$ cat src/rtl/riscv_timer_multi.sv
// Multi-channel bus timer: shared prescaler, per-channel compare/reload, W1C irq.
// Optional capture inputs and CAPTURE registers under `TIMER_CAPTURE_EN.
module riscv_timer_multi #(
    parameter int NUM_CH     = 4,
    parameter int CNT_W      = 32,
    parameter int PRESCALE_W = 16,
    parameter int ADDR_W     = 8
) (
    input  logic              clk,
    input  logic              rst,
    input  logic              sel,
    input  logic              we,
    input  logic [ADDR_W-1:0] addr,
    input  logic [31:0]       wdata,
    output logic [31:0]       rdata,
    output logic [NUM_CH-1:0] irq_vec,
    output logic              irq
`ifdef TIMER_CAPTURE_EN
    ,
    input  logic [NUM_CH-1:0] capture_in
`endif
);
    localparam int BLK_W = ADDR_W - 4;

    logic [BLK_W-1:0]  blk;
    logic [1:0]        rsel;
    logic              wr, rd, g_hit, tick;
    logic [NUM_CH-1:0] ch_hit;
    logic              unused_addr;

    logic                  gen_q, gen_d;
    logic [PRESCALE_W-1:0] pre_q, pre_d, pcnt_q, pcnt_d;
    logic [NUM_CH-1:0]     stat_q, stat_d, ien_q, ien_d;
    logic [NUM_CH-1:0]     cen_q, cen_d, car_q, car_d;
    logic [CNT_W-1:0]      cnt_q [NUM_CH];
    logic [CNT_W-1:0]      cnt_d [NUM_CH];
    logic [CNT_W-1:0]      cmp_q [NUM_CH];
    logic [CNT_W-1:0]      cmp_d [NUM_CH];
    logic [CNT_W-1:0]      rld_q [NUM_CH];
    logic [CNT_W-1:0]      rld_d [NUM_CH];
    logic [31:0]           rdata_q, rdata_d;

    assign blk         = addr[ADDR_W-1:4];
    assign rsel        = addr[3:2];
    assign unused_addr = ^addr[1:0];
    assign wr          = sel & we;
    assign rd          = sel & ~we;
    assign g_hit       = (blk == '0);
    assign tick        = gen_q && (pcnt_q == pre_q);

    always_comb begin
        for (int n = 0; n < NUM_CH; n++) begin
            ch_hit[n] = (blk == BLK_W'(4 + n));
        end
    end

`ifdef TIMER_CAPTURE_EN
    logic [NUM_CH-1:0] sync1_q, sync2_q, sprev_q;
    logic [CNT_W-1:0]  cap_q [NUM_CH];
    logic [CNT_W-1:0]  cap_d [NUM_CH];

    always_comb begin
        for (int n = 0; n < NUM_CH; n++) begin
            cap_d[n] = cap_q[n];
            if (sync2_q[n] && !sprev_q[n]) begin
                cap_d[n] = cnt_q[n];
            end
        end
    end

    always_ff @(posedge clk) begin
        if (rst) begin
            sync1_q <= '0;
            sync2_q <= '0;
            sprev_q <= '0;
            for (int n = 0; n < NUM_CH; n++) cap_q[n] <= '0;
        end else begin
            sync1_q <= capture_in;
            sync2_q <= sync1_q;
            sprev_q <= sync2_q;
            for (int n = 0; n < NUM_CH; n++) cap_q[n] <= cap_d[n];
        end
    end
`endif

    always_comb begin
        gen_d  = gen_q;
        pre_d  = pre_q;
        stat_d = stat_q;
        ien_d  = ien_q;
        cen_d  = cen_q;
        car_d  = car_q;
        for (int n = 0; n < NUM_CH; n++) begin
            cnt_d[n] = cnt_q[n];
            cmp_d[n] = cmp_q[n];
            rld_d[n] = rld_q[n];
        end
        pcnt_d = (!gen_q || tick) ? '0 : pcnt_q + 1'b1;

        if (wr && g_hit) begin
            unique case (rsel)
                2'd0: gen_d = wdata[0];
                2'd1: begin
                    pre_d  = wdata[PRESCALE_W-1:0];
                    pcnt_d = '0;
                end
                2'd2: stat_d = stat_q & ~wdata[NUM_CH-1:0];
                2'd3: ien_d = wdata[NUM_CH-1:0];
            endcase
        end

        // Status sets land after the W1C above so a same-cycle set wins.
        for (int n = 0; n < NUM_CH; n++) begin
            if (tick && cen_q[n] && !(wr && ch_hit[n] && !rsel[0])) begin
                if (cnt_q[n] == cmp_q[n]) begin
                    stat_d[n] = 1'b1;
                    if (car_q[n]) cnt_d[n] = rld_q[n];
                    else          cen_d[n] = 1'b0;
                end else begin
                    cnt_d[n] = cnt_q[n] + 1'b1;
                end
            end
            if (wr && ch_hit[n]) begin
                unique case (rsel)
                    2'd0: cnt_d[n] = wdata[CNT_W-1:0];
                    2'd1: cmp_d[n] = wdata[CNT_W-1:0];
                    2'd2: begin
                        cen_d[n] = wdata[0];
                        car_d[n] = wdata[1];
                    end
                    2'd3: rld_d[n] = wdata[CNT_W-1:0];
                endcase
            end
        end
    end

    always_comb begin
        rdata_d = rdata_q;
        if (rd) begin
            rdata_d = '0;
            if (g_hit) begin
                unique case (rsel)
                    2'd0: rdata_d = {31'b0, gen_q};
                    2'd1: rdata_d = 32'(pre_q);
                    2'd2: rdata_d = 32'(stat_q);
                    2'd3: rdata_d = 32'(ien_q);
                endcase
            end
            for (int n = 0; n < NUM_CH; n++) begin
                if (ch_hit[n]) begin
                    unique case (rsel)
                        2'd0: rdata_d = 32'(cnt_q[n]);
                        2'd1: rdata_d = 32'(cmp_q[n]);
                        2'd2: rdata_d = {30'b0, car_q[n], cen_q[n]};
                        2'd3: rdata_d = 32'(rld_q[n]);
                    endcase
                end
`ifdef TIMER_CAPTURE_EN
                if (blk[BLK_W-1:1] == (BLK_W-1)'(1) && {blk[0], rsel} == 3'(n)) begin
                    rdata_d = 32'(cap_q[n]);
                end
`endif
            end
        end
    end

    always_ff @(posedge clk) begin
        if (rst) begin
            gen_q   <= 1'b0;
            pre_q   <= '0;
            pcnt_q  <= '0;
            stat_q  <= '0;
            ien_q   <= '0;
            cen_q   <= '0;
            car_q   <= '0;
            rdata_q <= '0;
            for (int n = 0; n < NUM_CH; n++) begin
                cnt_q[n] <= '0;
                cmp_q[n] <= '0;
                rld_q[n] <= '0;
            end
        end else begin
            gen_q   <= gen_d;
            pre_q   <= pre_d;
            pcnt_q  <= pcnt_d;
            stat_q  <= stat_d;
            ien_q   <= ien_d;
            cen_q   <= cen_d;
            car_q   <= car_d;
            rdata_q <= rdata_d;
            for (int n = 0; n < NUM_CH; n++) begin
                cnt_q[n] <= cnt_d[n];
                cmp_q[n] <= cmp_d[n];
                rld_q[n] <= rld_d[n];
            end
        end
    end

    assign rdata   = rdata_q;
    assign irq_vec = stat_q & ien_q;
    assign irq     = |irq_vec;
endmodule
$ cat config.mk
export PLATFORM = asap7
export DESIGN_NAME = riscv_timer_multi
export DESIGN_NICKNAME = d
export VERILOG_FILES = /design/src/rtl/riscv_timer_multi.sv
export SDC_FILE = /design/constraint.sdc
export NUM_CORES = 2
export LEC_CHECK = 0
export BUFFER_PORTS_ARGS = -buffer_cell BUFx2_ASAP7_75t_R
export CORE_MARGIN = 1
export CORE_UTILIZATION = 53
export CORNER = WC
export CTS_CLUSTER_SIZE = 24
export DETAILED_ROUTE_END_ITERATION = 16
export PLACE_DENSITY = 0.72
export SYNTH_ARGS = -nofsm -noshare
export SYNTH_HDL_FRONTEND = slang
export SYNTH_SLANG_ARGS = --single-unit
$ cat constraint.sdc
# times in ps, capacitances in fF
create_clock -name clk -period 1100 [get_ports clk]
set_input_delay 110 -clock clk [delete_from_list [all_inputs] [get_ports clk]]
set_output_delay 110 -clock clk [all_outputs]
set_load 2 [all_outputs]
---- Yosys cells after proc, flatten, opt, wreduce, memory -nomap -nowiden ----
Memory sizes are Yosys's and may differ from the RTL's.
Cells that the tools add are included.
word-level totals
  flip-flop bits (word level) ............. 81
  RAM bits ................................ 384
  input port bits ......................... 44
  output and inout port bits .............. 37
  word-level logic and storage cells ...... 178
  memories kept ........................... 3
operators by class
  add/sub/neg operators ................... 5
  equality and inequality tests ........... 12
  multiplexer cells ....................... 94
  bitwise operators ....................... 18
  reductions and logical operators ........ 35
memories
  name   depth  bits a word  rd ports  clocked after Yosys merged registers in  write ports  RTL line  source
  cmp_q  4      32           4         0                                        4            37        logic [CNT_W-1:0] cmp_q [NUM_CH];
  cnt_q  4      32           4         0                                        4            35        logic [CNT_W-1:0] cnt_q [NUM_CH];
  rld_q  4      32           4         0                                        4            39        logic [CNT_W-1:0] rld_q [NUM_CH];
operators by type and width
  kind                     number
  $mux W32                 53
  $pmux W32 S4             5
  $add A32 B1 Y32 const B  4
  $eq A32 B32 Y1           4
  $mux W16                 3
  $mux W1                  31
  $logic_and A1 B1 Y1      18
  $add A16 B1 Y16 const B  1
  $eq A16 B16 Y1           1
  $eq A4 B3 Y1 const B     4
  $reduce_and A2 Y1        7
  $or A1 B1 Y1             12
  $and A4 B4 Y4            2
  $mux W4                  2
  $logic_not A1 Y1         6
  $eq A2 B2 Y1 const B     2
  $logic_not A4 Y1         1
  $not A4 Y4               1
  $reduce_or A4 Y1         1
  $and A1 B1 Y1            2
  $eq A2 B1 Y1 const B     1
  $logic_not A2 Y1         1
  $logic_or A1 B1 Y1       1
  $not A1 Y1               1

---- Logic depth before layout (Yosys ltp) ----
  word-level depth ........................ 9
  depth in mapped cells ................... 12
  depth with buffers taken out ............ 8

---- Least setup slack after synthesis ----
No wires, ideal clock.
  path type ............................... reg-to-reg
  start point ............................. mem cnt_q[1][0]
  end point ............................... mem cnt_q[1][28]
  library setup time ...................... 27.3 ps
  arrival time ............................ 704.5 ps
  data required time ...................... 1072.7 ps
  path slack .............................. 368.2 ps
  stages on the path, launching flop included .. 12
  path buffers ............................ 3
  period minus slack after synthesis ...... 731.8 ps
  path through ............................ DFFHQNx1 > BUFx6f > OR5x2 > OR5x2 > OR5x1 > BUFx6f > OR5x2 > OR2x2 > OA211x2 > OAI22x1 > OA211x2 > BUFx3
RTL lines
  what             RTL line
  start, declared  35

==> flow_metrics.py <==
metrics = {
    "setup_path": {
        "cp-start-kind": "flop",
        "cp.arrival_ps": 927,
        "crit_top_cell": "OR4x1",
        "cp_cell_sequence": "XOR2x2 > OR4x1 > OR4x1 > OR4x1 > NOR2x1 > OA21x2 > AO222x2 > AND2x2",
        "slowest_delay_ps": 141,
        "r2r_start": "cnt_q[0][0]",
        "endpoint_kind": "flop",
        "cp_max_fo": 16,
        "crit_required_ps": 1224,
        "cpMaxStageDelayCell": "NOR2x1",
        "crit_start": "cnt_q[0][0]",
        "crit_type": "reg -> reg",
    },
    "floorplanning": {
        "ios": 81,
        "start_util_pct": 53.6,
        "die_w_microns": 31.2,
        "dieArea_sq_um": 973,
        "coreArea_sq_um": 842,
        "rows": 107,
        "chipHeight_microns": 31.2,
    },
    "cells_and_area": {
        "layout_common_cells": "465 x DFFHQNx1, 453 x NAND2x1, 387 x OA211x2",
        "final_core_util_pct": 51.3,
        "final.fill_count": 4401,
        "regArea_sq_um": 136,
        "instances_no_fill": 3528,
        "syn2layout_area_growth_pct": -4.19,
        "layout_commonest_cell": "DFFHQNx1",
        "drive_above_1_share_pct": 32.9,
        "fin_nets": 3284,
        "multi_input_area_sq_um": 256,
        "antenna_cells": 0,
    },
    "timing": {
        "hold_viol_final": 0,
        "min_period_ps": 803,
        "worst_pin_slew_ps": 286,
        "max_slew_margin_pct": 10.7,
        "clock_skew_ps": 17.6,
        "timing.final.crit_share_pct": 73.0,
        "tns_ps": 0,
        "drv_slew": 0,
        "setup_viol": 0,
        "fmax_mhz": 1250,
        "rsz0062_at_grt": "false",
    },
    "clock_tree": {
        "post_cts_resize_count": 0,
        "root_buffer": "BUFx8",
        "cts_tree": "done",
        "clk_pin_slew_ps": 24,
        "clockBufferDepth": 3,
        "htree_levels": 1,
        "postCtsSetupBuffers": 0,
        "cts_sinks": 465,
        "insertion_delay_ps": 151,
        "cts-buffers-inserted": 28,
        "cts_hold_buf": 0,
    },
    "power": {
        "power_frac_clock_pct": 37.8,
        "leakage_nw": 5960,
        "internal_power_w": 0.000601,
        "powerDensity_nw_per_um2": 1900,
        "vdd_drop_max_mv": 1.23,
        "switching_power_w": 0.000217,
        "swShare_pct": 26.4,
        "p_comb_share_pct": 13.4,
        "power.total_w": 0.000823,
        "p_seq_share_pct": 48.9,
    },
    "route": {
        "vias": 34500,
        "drt-vias-per-instance": 9.79,
        "first_pass_iters": 5,
        "antenna_left": 0,
        "drt-initial-drc-count": 1333,
        "drt_wl_total_microns": 13400,
        "wire_per_inst_microns": 3.79,
        "drc": 0,
    },
    "synth": {
        "async_flop_share_pct": 0,
        "ys_warn_count": 1,
        "synth-simple-area-share_pct": 20.5,
        "synth_xor_area_share_pct": 5.79,
        "netlist_area_sq_um": 452,
        "synthAdderAreaFrac_pct": 0,
        "syn_area_per_cell_sq_um": 0.121,
        "synth-seq-cells": 465,
        "synth_comb_area_leader": "compound AO/OA/AOI/OAI gates",
        "synth-seq-area-share_pct": 30.0,
        "synth_cells": 3746,
        "syn_nets": 3790,
        "synth_compound_area_share_pct": 30.4,
        "synth_cell_types": 40,
        "yosys_most_used_dff": "DFFHQNx1",
    },
    "placed_design": {
        "dp_cells": 3478,
        "dpl.hpwl_microns": 9020,
        "portBuffers": 78,
        "routabilityCongestion": 0.649,
    },
    "grt": {
        "grt-ovfl-total": 0,
        "grt_usage_pct": 15.8,
        "grt_pass1_wl_microns": 18600,
        "grt_pass1_vias": 27900,
        "grt_max_degree": 102,
    },
    "min_path": {
        "worstHoldStart": "rst",
        "hp-class": "in -> reg",
    },
    "status": {
        "outcome": "complete, no violations",
    },
    "run": {
        "drv_cap": 0,
    },
}
-- worst paths after layout --
path | endpoint | slack [ps] | cells after the start
setup / recovery | cnt_q[0][18] | 297 | 8
hold / removal | cnt_q[3][22] | 11 | 2
setup reg to reg | cnt_q[0][18] | 297 | 8
hold reg to reg | pcnt_q[10] | 106 | 2
-- state kept, by name, summed over array words and instances, names as in the netlist --
signal	flops
cmp_q	128
cnt_q	128
rld_q	128
rdata	32
pcnt_q	16
pre_q	16
car_q	4
cen_q	4
ien_q	4
stat_q	4
gen_q	1
-- synthesized netlist by cell type, types with 2 or more instances --
cell | count | area [sq um]
BUFx2 | 674 | 49.1
DFFHQNx1 | 465 | 136
NAND2x1 | 453 | 39.6
OA211x2 | 387 | 45.1
AO21x1 | 267 | 23.4
INVx1 | 233 | 10.2
OA21x2 | 126 | 12.9
OR3x1 | 121 | 10.6
XNOR2x2 | 114 | 18.3
AO32x1 | 110 | 12.8
AND2x2 | 103 | 9.01
AND3x1 | 89 | 7.79
NOR2x1 | 76 | 6.65
OAI22x1 | 60 | 8.75
OR4x1 | 58 | 5.92
AO221x1 | 55 | 8.02
OR2x2 | 49 | 4.29
XOR2x2 | 49 | 7.86
OAI21x1 | 47 | 5.48
AOI21x1 | 36 | 4.20
AND4x1 | 31 | 3.16
AO222x2 | 26 | 4.55
AOI221x1 | 24 | 4.90
AOI211x1 | 14 | 2.45
AO22x1 | 13 | 1.71
OR5x1 | 13 | 1.52
NOR3x1 | 9 | 1.44
OA222x2 | 9 | 1.57
AND5x1 | 8 | 0.933
AOI22x1 | 6 | 0.875
OR2x4 | 4 | 0.467
OR5x2 | 4 | 0.525
BUFx6f | 3 | 0.437
BUFx3 | 2 | 0.175
NAND3x1 | 2 | 0.321
OA31x2 | 2 | 0.437
-- metrics by stage --
| step | cell area [sq um] | hold slack (ps) | setup WS, ps |
|---|---|---|---|
| finish | 433 | 10.5 | 297 |
| global route | 433 | 6.17 | 297 |
| CTS | 433 | 4.26 | 318 |
| detailed placement | 421 | 104 | 259 |
| global placement | 421 | 105 | 268 |
| floorplan | 452 | 99.9 | 368 |
-- kinds of logic (layout without fill, tap and decap cells) --
group,count (synthesis),in the layout
AOI/OAI and AO/OA,1183,1183
xor gates and xnor gates,163,163
buffers and inverters,913,427
DFF,465,465
and+or+nand+nor,1022,1022
-- critical path, delay by kind of cell, from the launching register on --
family	cells	cell delay, ps
compound gates	2	183
flops	1	123
xor+xnor	1	66
simple gates	5	395
-- layout make-up --
cell class	instances	area share (%)
inverter	233	2.39
timing repair buffer	144	2.66
tap	268	1.81
clock buffer	47	2.60
clock inverter	3	0.0506
sequential	465	31.3
multi-input combinational	2368	59.2
-- power by group through the flow --
stage | logic, W | registers (W) | clock network, W
after global routing | 0.000112 | 0.000402 | 0.000321
after CTS | 0.000107 | 0.000403 | 0.000309
after detailed placement | 0.000107 | 0.000416 | 0
after global placement | 0.000107 | 0.000416 | 0
final | 0.000110 | 0.000402 | 0.000311
after floorplan | 0.0000896 | 0.000416 | 0
-- metal layers --
metal,vias to the layer above,routed length (microns),track usage (%)
M5,19,443,3.19
M6,0,20,0
M2,18900,4360,37.2
M3,3339,6230,30.9
M7,-,0,0
M1,12000,-,-
M4,294,2330,5.89
Note: power is estimated with default switching activity, not from simulation.
